## config.mk

```make
export PLATFORM = asap7
export DESIGN_NAME = output_accumulation_buffer
export DESIGN_NICKNAME = d
export VERILOG_FILES = /design/src/rtl/output_accumulation_buffer_pkg.sv /design/src/rtl/output_accumulation_buffer_acc_rmw_pipe.sv /design/src/rtl/output_accumulation_buffer.sv
export SDC_FILE = /design/constraint.sdc
export NUM_CORES = 2
export LEC_CHECK = 0
export BUFFER_PORTS_ARGS = -buffer_cell BUFx2_ASAP7_75t_R
export CORE_MARGIN = 1
export CORE_UTILIZATION = 40
export CORNER = TC
export CTS_CLUSTER_SIZE = 40
export DETAILED_ROUTE_END_ITERATION = 7
export SYNTH_ARGS = -nofsm -noshare
export SYNTH_HDL_FRONTEND = slang
export SYNTH_SLANG_ARGS = --single-unit
```

## constraint.sdc

```tcl
# times in ps, capacitances in fF
create_clock -name clock -period 530 [get_ports clock]
set_input_delay 53 -clock clock [delete_from_list [all_inputs] [get_ports clock]]
set_output_delay 53 -clock clock [all_outputs]
set_load 0.5 [all_outputs]
```

## src/rtl/output_accumulation_buffer_pkg.sv

```systemverilog
// Output accumulation buffer: shared state enum and helpers.
// Address composition is shared so producers agree on the map layout.
package output_accumulation_buffer_pkg;

  typedef enum logic [1:0] {
    CLEAR,
    ACCUM,
    FLUSH,
    DRAIN
  } oab_state_e;

  function automatic int unsigned idx_w(
    input int unsigned n
  );
    return (n > 1) ? $clog2(n) : 1;
  endfunction

  function automatic int unsigned oab_addr(
    input int unsigned ch,
    input int unsigned h,
    input int unsigned w,
    input int unsigned oh,
    input int unsigned ow
  );
    return (ch * oh + h) * ow + w;
  endfunction

endpackage

```

## src/rtl/output_accumulation_buffer_acc_rmw_pipe.sv

```systemverilog
// Two-stage read-modify-write accumulator around the map storage.
// Ports: acc_* accumulate request, zero_* clear write, ext_raddr drain read, rdata, busy.
module acc_rmw_pipe #(
  parameter int VAL_W = 32,
  parameter int ACC_W = 32,
  parameter int DEPTH = 64,
  parameter int A_W   = 6
) (
  input  logic             clock,
  input  logic             reset,
  input  logic             acc_en,
  input  logic [A_W-1:0]   acc_addr,
  input  logic [VAL_W-1:0] acc_val,
  input  logic             zero_en,
  input  logic [A_W-1:0]   zero_addr,
  input  logic [A_W-1:0]   ext_raddr,
  output logic [ACC_W-1:0] rdata,
  output logic             busy
);

  logic             s1_v;
  logic             s2_v;
  logic [A_W-1:0]   s1_addr;
  logic [A_W-1:0]   s2_addr;
  logic [VAL_W-1:0] s1_val;
  logic [VAL_W-1:0] s2_val;
  logic             fwd_q;
  logic [ACC_W-1:0] fwd_sum;
  logic [ACC_W-1:0] mem_q;
  logic [ACC_W-1:0] base;
  logic [ACC_W-1:0] sum;
  logic [ACC_W-1:0] mem [DEPTH];
  logic [A_W-1:0]   raddr;
  logic [A_W-1:0]   waddr;
  logic [ACC_W-1:0] wdata;
  logic             we;

  always_ff @(posedge clock) begin
    if (reset) begin
      s1_v  <= 1'b0;
      s2_v  <= 1'b0;
      fwd_q <= 1'b0;
    end else begin
      s1_v  <= acc_en;
      s2_v  <= s1_v;
      // S2 writes this cycle, so S1's read would see stale data
      fwd_q <= s1_v && s2_v && (s2_addr == s1_addr);
    end
  end

  always_ff @(posedge clock) begin
    s1_addr <= acc_addr;
    s1_val  <= acc_val;
    s2_addr <= s1_addr;
    s2_val  <= s1_val;
    fwd_sum <= sum;
  end

  always_comb begin
    base  = fwd_q ? fwd_sum : mem_q;
    sum   = base + ACC_W'($signed(s2_val));
    raddr = s1_v ? s1_addr : ext_raddr;
    we    = s2_v | zero_en;
    waddr = s2_v ? s2_addr : zero_addr;
    wdata = s2_v ? sum : '0;
  end

  always_ff @(posedge clock) begin
    if (we) begin
      mem[waddr] <= wdata;
    end
    mem_q <= mem[raddr];
  end

  assign rdata = mem_q;
  assign busy  = s1_v | s2_v;

endmodule

```

## src/rtl/output_accumulation_buffer.sv

```systemverilog
// Accumulates PE partial sums into an output map and drains it as a stream.
// Ports: in_* PE write side, start_drain, out_* drain stream, drain_done, drop_count.
module output_accumulation_buffer
  import output_accumulation_buffer_pkg::*;
#(
  parameter  int VAL_W = 32,
  parameter  int ACC_W = 32,
  parameter  int OUT_C = 4,
  parameter  int OUT_H = 4,
  parameter  int OUT_W = 4,
  localparam int C_LOG = idx_w(OUT_C),
  localparam int H_LOG = idx_w(OUT_H),
  localparam int W_LOG = idx_w(OUT_W),
  localparam int DEPTH = OUT_C * OUT_H * OUT_W,
  localparam int A_W   = idx_w(DEPTH)
) (
  input  logic             clock,
  input  logic             reset,
  input  logic             in_en,
  input  logic [C_LOG-1:0] in_ch,
  input  logic [H_LOG-1:0] in_h,
  input  logic [W_LOG-1:0] in_w,
  input  logic [VAL_W-1:0] in_val,
  output logic             in_ready,
  input  logic             start_drain,
  output logic             out_valid,
  input  logic             out_ready,
  output logic [ACC_W-1:0] out_data,
  output logic [C_LOG-1:0] out_ch,
  output logic [H_LOG-1:0] out_h,
  output logic [W_LOG-1:0] out_w,
  output logic             drain_done,
  output logic [15:0]      drop_count
);

  oab_state_e       state;
  oab_state_e       state_n;
  logic [A_W-1:0]   clr_ptr;
  logic [A_W-1:0]   p;
  logic [C_LOG-1:0] dc;
  logic [H_LOG-1:0] dh;
  logic [W_LOG-1:0] dw;
  logic [15:0]      drop_q;
  logic             done_q;

  logic [31:0]      ch_x;
  logic [31:0]      h_x;
  logic [31:0]      w_x;
  logic             in_range;
  logic             acc_en;
  logic             drop;
  logic [A_W-1:0]   acc_addr;
  logic             hs;
  logic             last;
  logic             zero_en;
  logic [A_W-1:0]   zero_addr;
  logic [A_W-1:0]   ext_raddr;
  logic [ACC_W-1:0] rdata;
  logic             busy;

  always_comb begin
    ch_x     = 32'(in_ch);
    h_x      = 32'(in_h);
    w_x      = 32'(in_w);
    in_range = (ch_x < OUT_C) && (h_x < OUT_H) && (w_x < OUT_W);
    in_ready = (state == ACCUM);
    acc_en   = in_en && in_ready && in_range;
    drop     = in_en && !acc_en;
    acc_addr = A_W'(oab_addr(ch_x, h_x, w_x, OUT_H, OUT_W));
    hs       = (state == DRAIN) && out_ready;
    last     = (p == A_W'(DEPTH - 1));
  end

  always_comb begin
    state_n   = state;
    zero_en   = 1'b0;
    zero_addr = clr_ptr;
    ext_raddr = p;
    unique case (state)
      CLEAR: begin
        zero_en = 1'b1;
        if (clr_ptr == A_W'(DEPTH - 1)) begin
          state_n = ACCUM;
        end
      end
      ACCUM: begin
        if (start_drain) begin
          state_n = FLUSH;
        end
      end
      FLUSH: begin
        // prefetch entry 0 so DRAIN presents it on its first cycle
        ext_raddr = '0;
        if (!busy) begin
          state_n = DRAIN;
        end
      end
      DRAIN: begin
        if (hs) begin
          zero_en   = 1'b1;
          zero_addr = p;
          ext_raddr = p + A_W'(1);
          if (last) begin
            state_n = ACCUM;
          end
        end
      end
    endcase
  end

  always_ff @(posedge clock) begin
    if (reset) begin
      state   <= CLEAR;
      clr_ptr <= '0;
      p       <= '0;
      dc      <= '0;
      dh      <= '0;
      dw      <= '0;
      drop_q  <= '0;
      done_q  <= 1'b0;
    end else begin
      state  <= state_n;
      done_q <= hs && last;
      if (state == CLEAR && state_n == CLEAR) begin
        clr_ptr <= clr_ptr + A_W'(1);
      end else begin
        clr_ptr <= '0;
      end
      if (drop && drop_q != 16'hFFFF) begin
        drop_q <= drop_q + 16'd1;
      end
      if (state == FLUSH) begin
        p  <= '0;
        dc <= '0;
        dh <= '0;
        dw <= '0;
      end else if (hs) begin
        p <= p + A_W'(1);
        if (dw == W_LOG'(OUT_W - 1)) begin
          dw <= '0;
          if (dh == H_LOG'(OUT_H - 1)) begin
            dh <= '0;
            if (dc == C_LOG'(OUT_C - 1)) begin
              dc <= '0;
            end else begin
              dc <= dc + C_LOG'(1);
            end
          end else begin
            dh <= dh + H_LOG'(1);
          end
        end else begin
          dw <= dw + W_LOG'(1);
        end
      end
    end
  end

  acc_rmw_pipe #(
    .VAL_W (VAL_W),
    .ACC_W (ACC_W),
    .DEPTH (DEPTH),
    .A_W   (A_W)
  ) u_rmw (
    .clock     (clock),
    .reset     (reset),
    .acc_en    (acc_en),
    .acc_addr  (acc_addr),
    .acc_val   (in_val),
    .zero_en   (zero_en),
    .zero_addr (zero_addr),
    .ext_raddr (ext_raddr),
    .rdata     (rdata),
    .busy      (busy)
  );

  assign out_valid  = (state == DRAIN);
  assign out_data   = out_valid ? rdata : '0;
  assign out_ch     = out_valid ? dc : '0;
  assign out_h      = out_valid ? dh : '0;
  assign out_w      = out_valid ? dw : '0;
  assign drain_done = done_q;
  assign drop_count = drop_q;

endmodule

```

## asap7_excerpts/config.mk

```make
# Some lines of asap7/config.mk
# The design's config.mk overrides what is set with ?=.
export DONT_USE_CELLS          = *x1p*_ASAP7* *xp*_ASAP7*
export DONT_USE_CELLS          += SDF* ICG*
export MIN_ROUTING_LAYER       ?= M2
export MIN_CLK_ROUTING_LAYER   ?= M4
export MAX_ROUTING_LAYER       ?= M7
```

## asap7_excerpts/tech.lef

```lef
# Some lines of asap7/lef/asap7_tech_1x_201209.lef
LAYER M1
  TYPE ROUTING ;
  DIRECTION VERTICAL ;
  PITCH 0.036 ;
  WIDTH 0.018 ;
END M1
LAYER M2
  TYPE ROUTING ;
  DIRECTION HORIZONTAL ;
  WIDTH 0.018 ;
  PITCH 0.045 0.036 ;
END M2
LAYER M3
  TYPE ROUTING ;
  DIRECTION VERTICAL ;
  PITCH 0.036 ;
  WIDTH 0.018 ;
END M3
LAYER M4
  TYPE ROUTING ;
  DIRECTION HORIZONTAL ;
  PITCH 0.048 ;
  WIDTH 0.024 ;
END M4
LAYER M5
  TYPE ROUTING ;
  DIRECTION VERTICAL ;
  PITCH 0.048 ;
  WIDTH 0.024 ;
END M5
LAYER M6
  TYPE ROUTING ;
  DIRECTION HORIZONTAL ;
  PITCH 0.064 ;
  WIDTH 0.032 ;
END M6
LAYER M7
  TYPE ROUTING ;
  DIRECTION VERTICAL ;
  PITCH 0.064 ;
  WIDTH 0.032 ;
  TYPE ROUTING ;
  DIRECTION VERTICAL ;
END M7
# Some lines of asap7/lef/asap7sc7p5t_28_R_1x_220121a.lef
SITE asap7sc7p5t
  CLASS CORE ;
  SIZE 0.054 BY 0.270 ;
END asap7sc7p5t
```

## asap7_excerpts/setRC.tcl

```tcl
# Some lines of asap7/setRC.tcl
# kohm/um and fF/um, for estimates until the routed wires are extracted.
set_layer_rc -layer M2 -resistance 4.62311E-02 -capacitance 1.84542E-01
set_layer_rc -layer M3 -resistance 3.63251E-02 -capacitance 1.53955E-01
set_layer_rc -layer M4 -resistance 2.03083E-02 -capacitance 1.89434E-01
set_layer_rc -layer M5 -resistance 1.93005E-02 -capacitance 1.71593E-01
set_layer_rc -layer M6 -resistance 1.18619E-02 -capacitance 1.76146E-01
set_layer_rc -layer M7 -resistance 1.25311E-02 -capacitance 1.47030E-01
set_wire_rc -signal -resistance 3.23151E-02 -capacitance 1.73323E-01
set_wire_rc -clock -resistance 5.13971E-02 -capacitance 1.44549E-01
```

## asap7_excerpts/cells.lib

```liberty
/* Excerpt of the cell library that the flow read, with its values unchanged. It holds, for a
   selection of cell families, the type with the most instances after synthesis. It also covers part
   of the worst setup path after synthesis. Some of that path's arcs have their delay table, with
   only the index points near the path's slews and loads. Where several tables fit an arc's edges,
   the slowest sets its delay; tables that set no delay on this path are left out. All files have
   the units and conditions of the first. Other cells, attributes and tables are omitted. */
/* asap7/lib/NLDM/asap7sc7p5t_AO_RVT_TT_nldm_211120.lib.gz */
library (asap7sc7p5t_AO_RVT_TT_nldm_211120) {
  delay_model : table_lookup;
  capacitive_load_unit (1,ff);
  leakage_power_unit : "1pW";
  time_unit : "1ps";
  voltage_unit : "1V";
  nom_temperature : 25;
  nom_voltage : 0.7;
  operating_conditions (PVT_0P7V_25C) {
    process : 1;
    temperature : 25;
    voltage : 0.7;
  }
  cell (AO21x1_ASAP7_75t_R) {
    area : 0.08748;
    leakage_power () {
      value : 121.333;
    }
    pin (Y) {
      direction : output;
      function : "(A1 * A2) + (B)";
    }
    pin (A1) {
      direction : input;
      capacitance : 0.556025;
    }
    pin (A2) {
      direction : input;
      capacitance : 0.57002;
    }
    pin (B) {
      direction : input;
      capacitance : 0.570737;
    }
  }
}
/* asap7/lib/NLDM/asap7sc7p5t_INVBUF_RVT_TT_nldm_220122.lib.gz */
library (asap7sc7p5t_INVBUF_RVT_TT_nldm_211120) {
  lu_table_template (delay_template_7x7_x1) {
    variable_1 : input_net_transition;
    variable_2 : total_output_net_capacitance;
  }
  cell (BUFx2_ASAP7_75t_R) {
    area : 0.0729;
    leakage_power () {
      value : 136.426;
    }
    pin (Y) {
      direction : output;
      function : "A";
    }
    pin (A) {
      direction : input;
      capacitance : 0.534279;
    }
  }
  cell (BUFx6f_ASAP7_75t_R) {
    area : 0.1458;
    pin (Y) {
      direction : output;
      function : "A";
      timing () {
        related_pin : "A";
        timing_sense : positive_unate;
        timing_type : combinational;
        cell_fall (delay_template_7x7_x1) {
          index_1 ("10, 20, 40, 80");
          index_2 ("5.76, 11.52");
          values ( \
            "19.9362, 23.7036", \
            "23.4789, 27.2467", \
            "29.6023, 33.501", \
            "38.1133, 42.1747" \
          );
        }
      }
    }
    pin (A) {
      direction : input;
      capacitance : 1.20287;
    }
  }
  cell (INVx1_ASAP7_75t_R) {
    area : 0.04374;
    pin (Y) {
      direction : output;
      function : "!A";
      timing () {
        related_pin : "A";
        timing_sense : negative_unate;
        timing_type : combinational;
        cell_rise (delay_template_7x7_x1) {
          index_1 ("10, 20, 40");
          index_2 ("0.72, 1.44, 2.88");
          values ( \
            "8.69936, 11.6159, 17.3129", \
            "11.5932, 15.2686, 21.1646", \
            "15.6899, 20.6986, 28.2361" \
          );
        }
      }
    }
    pin (A) {
      direction : input;
      capacitance : 0.619928;
    }
  }
}
/* asap7/lib/NLDM/asap7sc7p5t_OA_RVT_TT_nldm_211120.lib.gz */
library (asap7sc7p5t_OA_RVT_TT_nldm_211120) {
  lu_table_template (delay_template_7x7_x1) {
    variable_1 : input_net_transition;
    variable_2 : total_output_net_capacitance;
  }
  cell (OAI22x1_ASAP7_75t_R) {
    area : 0.1458;
    pin (Y) {
      direction : output;
      function : "(!A1 * !A2) + (!B1 * !B2)";
      timing () {
        related_pin : "B2";
        timing_sense : negative_unate;
        timing_type : combinational;
        when : "(A1 * A2 * !B1)";
        cell_rise (delay_template_7x7_x1) {
          index_1 ("20, 40");
          index_2 ("0.72, 1.44, 2.88");
          values ( \
            "16.9102, 19.8147, 25.4412", \
            "22.0089, 25.7344, 32.175" \
          );
        }
      }
    }
    pin (A1) {
      direction : input;
      capacitance : 1.07027;
    }
    pin (A2) {
      direction : input;
      capacitance : 1.2082;
    }
    pin (B1) {
      direction : input;
      capacitance : 0.978748;
    }
    pin (B2) {
      direction : input;
      capacitance : 1.12179;
    }
  }
}
/* asap7/lib/NLDM/asap7sc7p5t_SEQ_RVT_TT_nldm_220123.lib */
library (asap7sc7p5t_SEQ_RVT_TT_nldm_220123) {
  cell (DFFHQNx1_ASAP7_75t_R) {
    area : 0.2916;
    leakage_power () {
      value : 229.737;
    }
    pin (QN) {
      direction : output;
      function : "IQN";
    }
    pin (CLK) {
      direction : input;
      capacitance : 0.474736;
    }
    pin (D) {
      direction : input;
      capacitance : 0.558822;
    }
    ff (IQN,IQNN) {
      clocked_on : "CLK";
      next_state : "!D";
    }
  }
}
/* asap7/lib/NLDM/asap7sc7p5t_SIMPLE_RVT_TT_nldm_211120.lib.gz */
library (asap7sc7p5t_SIMPLE_RVT_TT_nldm_211120) {
  lu_table_template (delay_template_7x7_x1) {
    variable_1 : input_net_transition;
    variable_2 : total_output_net_capacitance;
  }
  cell (MAJx2_ASAP7_75t_R) {
    area : 0.13122;
    pin (Y) {
      direction : output;
      function : "(A * B) + (A * C) + (B * C)";
      timing () {
        related_pin : "A";
        timing_sense : positive_unate;
        timing_type : combinational;
        when : "(!B * C)";
        cell_rise (delay_template_7x7_x1) {
          index_1 ("10, 20, 40");
          index_2 ("1.44, 2.88");
          values ( \
            "23.609, 27.3415", \
            "26.8629, 30.5746", \
            "32.4749, 36.237" \
          );
        }
      }
    }
    pin (A) {
      direction : input;
      capacitance : 0.597618;
    }
    pin (B) {
      direction : input;
      capacitance : 1.12771;
    }
    pin (C) {
      direction : input;
      capacitance : 0.95901;
    }
  }
}
```

* Word level (Yosys, flattened, before mapping)
Memories as Yosys holds them, arrays and structs flattened. A register that Yosys moved wholly into a read port is not among the register bits. Cells that the tools add are included.
Storage, ports and cells: bits in registers 148, memory bits (writable) 2048, input bits 43, output and inout bits 57, word-level logic and storage cells 79, memories 1
Memory list:
- u_rmw.mem | depth 64, width 32, read ports 1, clocked after memory_dff 1, wr ports 1, line output_accumulation_buffer_acc_rmw_pipe.sv:32 | logic [ACC_W-1:0] mem [DEPTH];
Operators by class: add/sub/neg operators 9, eq/ne operators 10, muxes and demuxes 25, bitwise operators 3, reduce and logical (&&, ||, !) cells 15
Operator list (number):
- $mux W32 | 3
- $add A32 B32 Y32 | 1
- $mux W6 | 5
- $mux W2 | 11
- $add A16 B1 Y16 const B | 1
- $ne A16 B16 Y1 const B | 1
- $add A6 B1 Y6 const B | 2
- $eq A6 B6 Y1 const B | 2
- $pmux W6 S2 | 1
- $eq A2 B2 Y1 const B | 5
- $logic_and A1 B1 Y1 | 8
- $pmux W2 S4 | 1
- $add A2 B1 Y2 const B | 3
- $add A6 B2 Y6 | 1
- $eq A6 B6 Y1 | 1
- $add A4 B2 Y4 | 1
- $logic_not A2 Y1 | 2
- $reduce_or A2 Y1 | 2
- $mux W1 | 3
- $reduce_and A3 Y1 | 1
- $eq A2 B1 Y1 const B | 1
- $or A1 B1 Y1 | 2
- $pmux W1 S2 | 1
- $reduce_and A2 Y1 | 1
- 2 further kinds | 2

* Depth between registers and ports, before layout
word-level depth 8, mapped depth 16, depth with buffers taken out 11

* By module
A second synthesis with hierarchy kept.
Second synthesis, totals: cells, all modules 11825, area, all modules 1610.448 µm²
Modules (own cells, without submodules):
- acc_rmw_pipe | times used 1, cells an instance 11561, area each 1578.314 µm², sequential area each 638.896 µm²
- output_accumulation_buffer | times used 1, cells an instance 264, area each 32.134 µm², sequential area each 10.789 µm²

* Least setup slack after synthesis
OpenSTA, ideal clock, no wires.
path type reg2reg, start register u_rmw.fwd_q, end memory u_rmw.mem[48][20], setup time 20.2 ps, arrival 457.0 ps, data required time 509.8 ps, setup slack 52.7 ps, cell stages (with the launch flop) 17, path buffers 5, clock period less this slack 477.3 ps, path through DFFHQNx1 BUFx6f INVx1 BUFx6f AO211x2 FAx1 INVx1 MAJx2 OAI21x1 AO21x1 AO221x1 BUFx2 AOI21x1 XNOR2x2 BUFx3 BUFx3 OAI22x1
Between the ends: word-level cells in the longest chain between the ends 3
RTL lines:
- start: declaration | line output_accumulation_buffer_acc_rmw_pipe.sv:27 | logic fwd_q;
- start signal: assignment | line output_accumulation_buffer_acc_rmw_pipe.sv:47 | fwd_q <= s1_v && s2_v && (s2_addr == s1_addr);
- $mux W32 | line output_accumulation_buffer_acc_rmw_pipe.sv:60 | base = fwd_q ? fwd_sum : mem_q;
- $add A32 B32 Y32 | line output_accumulation_buffer_acc_rmw_pipe.sv:61 | sum = base + ACC_W'($signed(s2_val));
- $mux W32 | line output_accumulation_buffer_acc_rmw_pipe.sv:65 | wdata = s2_v ? sum : '0;
- end: declaration | line output_accumulation_buffer_acc_rmw_pipe.sv:32
No other way between the ends.

* Worst setup path in the final report
start register state[0], end register u_rmw.mem_q[15] (netlist: u_rmw.rdata[15]), read port of u_rmw.mem
Between the ends: word-level cells in the longest chain between the ends 5, elaborated cells on any way between the ends 6, those cells by class eq/ne (2); mux (3); reduce/logical (1)
RTL lines:
- start: declaration | line output_accumulation_buffer.sv:36 | oab_state_e state;
- start signal: assignment | line output_accumulation_buffer.sv:122 | state <= state_n;
- $eq A2 B2 Y1 | line output_accumulation_buffer.sv:70, output_accumulation_buffer.sv:79
- $logic_and A1 B1 Y1 | line output_accumulation_buffer.sv:70 | hs = (state == DRAIN) && out_ready;
- $mux W6
- $pmux W6 S2 * | line output_accumulation_buffer.sv:79 | unique case (state)
- $mux W6 * | line output_accumulation_buffer_acc_rmw_pipe.sv:62 | raddr = s1_v ? s1_addr : ext_raddr;
- end: declaration | line output_accumulation_buffer_acc_rmw_pipe.sv:29 | logic [ACC_W-1:0] mem_q;
Every way passes the cells marked *; elsewhere a longest branch is shown, timed or not. A chain may end at the register's enable or synchronous reset.

* Use of the excerpt's cells after synthesis
Cells by type:
- DFFHQNx1 | number 2228, area 649.685 µm²
- AO21x1 | number 1731, area 151.428 µm²
- BUFx2 | number 1172, area 85.439 µm²
- OAI22x1 | number 456, area 66.485 µm²
- INVx1 | number 410, area 17.933 µm²
- MAJx2 | number 27, area 3.543 µm²
- BUFx6f | number 6, area 0.875 µm²
- other types (41) | number 6396, area 649.568 µm²
- total | number 12426, area 1624.956 µm²

* Cell delays on the worst setup path before layout
OpenSTA, ideal clock, no wires.
Launch: path type reg2reg, launch clock arrival 0.0 ps
Arc by arc:
- DFFHQNx1 | arc CLK to QN, edges rise to fall, input slew 0.0 ps, output load 1.20 fF, arc delay 47.2 ps, arrival at the output 47.2 ps
- BUFx6f | arc A to Y, edges fall to fall, input slew 22.9 ps, output load 7.71 fF, arc delay 25.6 ps, arrival at the output 72.8 ps
- INVx1 | arc A to Y, edges fall to rise, input slew 13.7 ps, output load 2.29 fF, arc delay 16.4 ps, arrival at the output 89.2 ps
- BUFx6f | arc A to Y, edges rise to rise, input slew 23.3 ps, output load 7.52 fF, arc delay 24.3 ps, arrival at the output 113.5 ps
- AO211x2 | arc A1 to Y, edges rise to rise, input slew 15.6 ps, output load 2.81 fF, arc delay 33.9 ps, arrival at the output 147.4 ps
- FAx1 | arc CI to CON, edges rise to fall, input slew 19.1 ps, output load 1.54 fF, arc delay 23.5 ps, arrival at the output 170.9 ps
- INVx1 | arc A to Y, edges fall to rise, input slew 35.1 ps, output load 0.60 fF, arc delay 13.9 ps, arrival at the output 184.8 ps
- MAJx2 | arc A to Y, edges rise to rise, input slew 15.3 ps, output load 0.95 fF, arc delay 24.1 ps, arrival at the output 208.9 ps
- OAI21x1 | arc A2 to Y, edges rise to fall, input slew 11.5 ps, output load 2.32 fF, arc delay 14.1 ps, arrival at the output 223.0 ps
- AO21x1 | arc A1 to Y, edges fall to fall, input slew 20.6 ps, output load 2.56 fF, arc delay 31.7 ps, arrival at the output 254.7 ps
- AO221x1 | arc B2 to Y, edges fall to fall, input slew 21.7 ps, output load 0.53 fF, arc delay 31.1 ps, arrival at the output 285.9 ps
- BUFx2 | arc A to Y, edges fall to fall, input slew 11.0 ps, output load 5.10 fF, arc delay 27.6 ps, arrival at the output 313.5 ps
- AOI21x1 | arc A2 to Y, edges fall to rise, input slew 21.5 ps, output load 2.60 fF, arc delay 22.1 ps, arrival at the output 335.6 ps
- XNOR2x2 | arc B to Y, edges rise to fall, input slew 30.6 ps, output load 1.16 fF, arc delay 39.6 ps, arrival at the output 375.2 ps
- BUFx3 | arc A to Y, edges fall to fall, input slew 11.1 ps, output load 8.68 fF, arc delay 28.1 ps, arrival at the output 403.3 ps
- BUFx3 | arc A to Y, edges fall to fall, input slew 23.8 ps, output load 11.06 fF, arc delay 35.2 ps, arrival at the output 438.5 ps
- OAI22x1 | arc B2 to Y, edges fall to rise, input slew 29.2 ps, output load 0.56 fF, arc delay 18.5 ps, arrival at the output 457.0 ps
At the end point: arrival 457.0 ps, data required time 509.8 ps, setup slack 52.7 ps

==> results.txt <==
TritonCTS Buffers: 123
Reg2reg setup slack: -32 ps
Critical Path Slowest Stage Cell: OA211x2
Final WS setup: -31.8 ps
Worst min-delay path class: input pin to flip-flop
Status: finished, violations left
GRT Total Usage: 13.3%
Switching power: 0.00258 W
Starting density of the core: 40.2%
Synthesis-stage register bit count: 2228
Most frequent cell after synthesis: DFFHQNx1
Chip width: 65.7 µm
Sw Share: 22.7%
Final Skew: 17.4 ps
Final Cycle Share: 106%
Core area: 0.00404 mm²
Worst skew pair latency: 133 ps
Clock Power Share: 40.5%
CTS Root Cell: BUFx16f
Share of cells above drive strength 1: 28.2%
M3 wire length: 24200 µm
Crit path capture type: flip-flop
Syn_nets: 12500
HPWL Detailed: 35600 µm
TritonCTS Sinks: 2228
Logic pwr share: 9.5%
Max Clk Rate: 1780 MHz
Critical Path Max Stage Delay: 93 ps
Port buffer count: 99
Avg Inst Size Synth: 0.131 µm²
# diodes: 0
Worst setup path start: state[0]
Hold slack: 27.7 ps
Design Power: 0.0114 W
Pins Over Slew Limit: 95
Worst Setup EP: u_rmw.rdata[15]
DR DRC count: 0
Reg2reg start: state[0]
Final net count: 12600
CTS clk-pin slew, worst paths: 17 ps
Number of global-route vias before repair: 107000
H-Tree Depth: 3
Crit Path Class: flip-flop to flip-flop
Crit Path Max Fanout: 102
Synth Flop Type: DFFHQNx1
I/O pin count: 100
Critical Path RT: 652 ps
Final Setup Violations: 115
Post-Route WL: 50600 µm
Area contributors post-synth: DFFHQNx1 (40%), AO21x1 (9.3%), NOR2x1 (5.9%), AND3x1 (5.9%), BUFx2 (5.3%)
Pwr Density: 6470 mW/mm²
Slew headroom: -15.4%
Post-synthesis sequential area ratio: 40.0%
Startpoint Class: flip-flop
Grt ovf: 0
Vias per cell: 9.32
RSZ-0062 raised after global routing: true
Max Cap Viol: 0
Failing checks: slew limit, setup timing
Least-Margin Pin Slew: 369 ps
Yosys top cell area share: 40.0%
Cell breakdown of the critical path: BUFx3 -> OR2x2 -> BUFx3 -> AO21x2 -> AO21x2 -> BUFx4f -> BUFx12f -> OA211x2 -> AO21x1 -> AO22x1 -> OA33x2
Drt pass-1 iters: 6
Final ANT Viol Nets: 0
Largest area contributor in the netlist: DFFHQNx1
Wire length on M4: 6340 µm
Chip Height: 65.7 µm
Reg power frac: 50.0%
Core Util, Final: 43.5%
CTS tree: done
Pin count of the biggest net entering global routing: 103
Clk buf depth: 4
R2R Path End: u_rmw.rdata[15]
Highest metal used: M7
First-pass GRT wire length: 70400 µm
DR WL/cell: 3.78 µm
Synth async-reset ratio: 0%
DRT iter0 DRCs: 3032
Wl on M2: 18400 µm
Mapped Area: 0.00162 mm²
Post-synthesis cell count: 12400
Vias: 125000
Synth cell count leaders: DFFHQNx1 (2228), AO21x1 (1731), BUFx2 (1172)
Final worst path period need: 562 ps
Critical Path AT: 683 ps
Final hold violation count: 0
Int Power: 0.00877 W
Cells on worst reg2reg path: 11
Area growth syn-to-layout: 8.06%
Placer Congestion: 0.618
Setup TNS Final: -713 ps
Num rows: 235
Unique masters post-synth: 48
Die area: 0.00432 mm²
Maximum VDD drop: 0.00456 V
LEAKAGE: 1940 nW
Yosys warning count: 1
[worst max-delay path: cells and delay by family (launching register included)]
family / cells / cell delay, ps
DFF: 1 / 55
buffers and inverters: 4 / 94
AOI/OAI and AO/OA: 6 / 259
and+or+nand+nor: 1 / 26
[through the flow]
stage	instance area (µm²)	cells	setup slack, ps
after floorplan	1620	12400	52.7
after global placement	1660	12900	-6.36
after detailed placement	1660	12900	-8.81
after CTS	1750	13400	-1.34
after global routing	1760	13400	-16.2
final	1760	13400	-31.8
[per-layer routing]
layer,global-route usage (%),up-vias
M2,31.3,70500
M4,3.64,822
M1,-,44000
M5,2.91,8
M3,27.0,9548
M6,0.0141,4
M7,0.0659,-
[worst min path at each step]
stage | start | endpoint | slack [ps] | cells after the start
2_1_floorplan | in_w[0] | u_rmw.s1_addr[0] | 42 | 0
3_3_place_gp | u_rmw.s1_val[20] | u_rmw.s2_val[20] | 42 | 1
3_5_place_dp | u_rmw.s1_val[0] | u_rmw.s2_val[0] | 43 | 1
4_1_cts | in_h[0] | u_rmw.s1_addr[2] | 0.9 | 7
5_1_grt | in_h[0] | u_rmw.s1_addr[2] | 18 | 7
6_report | in_w[0] | u_rmw.s1_addr[0] | 28 | 7
[cells in the final DEF (no fill, tap or decap), types with 5 or more instances in the layout]
master	netlist	routed
INVx1	410	405
OAI22x1	456	456
OA22x2	5	5
AO22x1	37	36
BUFx24	0	126
MAJx2	27	27
OA211x2	466	466
INVx3	0	15
AO221x1	347	345
AOI22x1	36	36
OAI21x1	190	190
XNOR2x2	68	68
BUFx4f	20	32
NAND2x1	782	774
AO211x2	8	8
XOR2x2	15	15
AOI211x1	12	12
DFFHQNx1	2228	2227
BUFx2	1172	393
OA21x2	522	522
OR2x2	228	227
OA33x2	19	19
OR3x1	401	400
BUFx10	0	41
NAND2x2	0	8
INVx5	0	8
AND3x1	1096	1096
AO31x2	76	76
BUFx3	87	571
BUFx6f	6	346
NOR2x1	1104	1104
OA31x2	74	74
AO21x2	1	10
BUFx12f	8	17
AND4x1	119	117
BUFx16f	0	11
AOI21x1	47	47
AO21x1	1731	1722
OR4x1	131	131
AND2x2	471	470
[sequential cells by signal (all words and copies together), names as in the netlist]
register,cells
clr_ptr,6
dc,2
dh,2
drain_done,1
drop_count,16
dw,2
p,6
state,2
u_rmw.fwd_q,1
u_rmw.fwd_sum,32
u_rmw.mem,2048
u_rmw.rdata,32
u_rmw.s1_addr,6
u_rmw.s1_v,1
u_rmw.s1_val,32
u_rmw.s2_addr,6
u_rmw.s2_v,1
u_rmw.s2_val,32
[area by class of cell]
cell class,count,area [µm²]
clock buffer,192,65.0
sequential,2228,650
inverter,411,18.2
timing repair buffer,1345,139
multi-input combinational,8494,860
fill,18400,2280
tap,707,20.6
clock inverter,28,3.41
[power groups by stage]
stage,Combinational [W],Sequential (W),Clock [W]
floorplan,0.000869,0.00581,0
CTS,0.00106,0.00569,0.00460
detailed placement,0.00102,0.00585,0
global placement,0.00101,0.00584,0
finish,0.00107,0.00568,0.00460
global route,0.00111,0.00569,0.00475
[kinds of logic after synthesis]
group,Yosys count,synth area share (%)
and+or+nand+nor,4349,23.7
xor gates and xnor gates,83,0.819
adders and majority gates,28,0.231
DFF,2228,40.0
buffers and inverters,1704,7.16
AOI/OAI and AO/OA,4034,28.1
[timing repair]
| action | 4_1_cts | 5_1_grt |
|---|---|---|
| setup buffers | 4 | 20 |
| hold endpoints to repair | 70 | 0 |
| resized for setup | 19 | 60 |
| endpoints found under the setup margin | 113 | 916 |
| hold buffers | 278 | 0 |
| pin swaps | 4 | 31 |
| gates cloned | 1 | 9 |
Note: power is estimated with default switching activity, not from simulation.
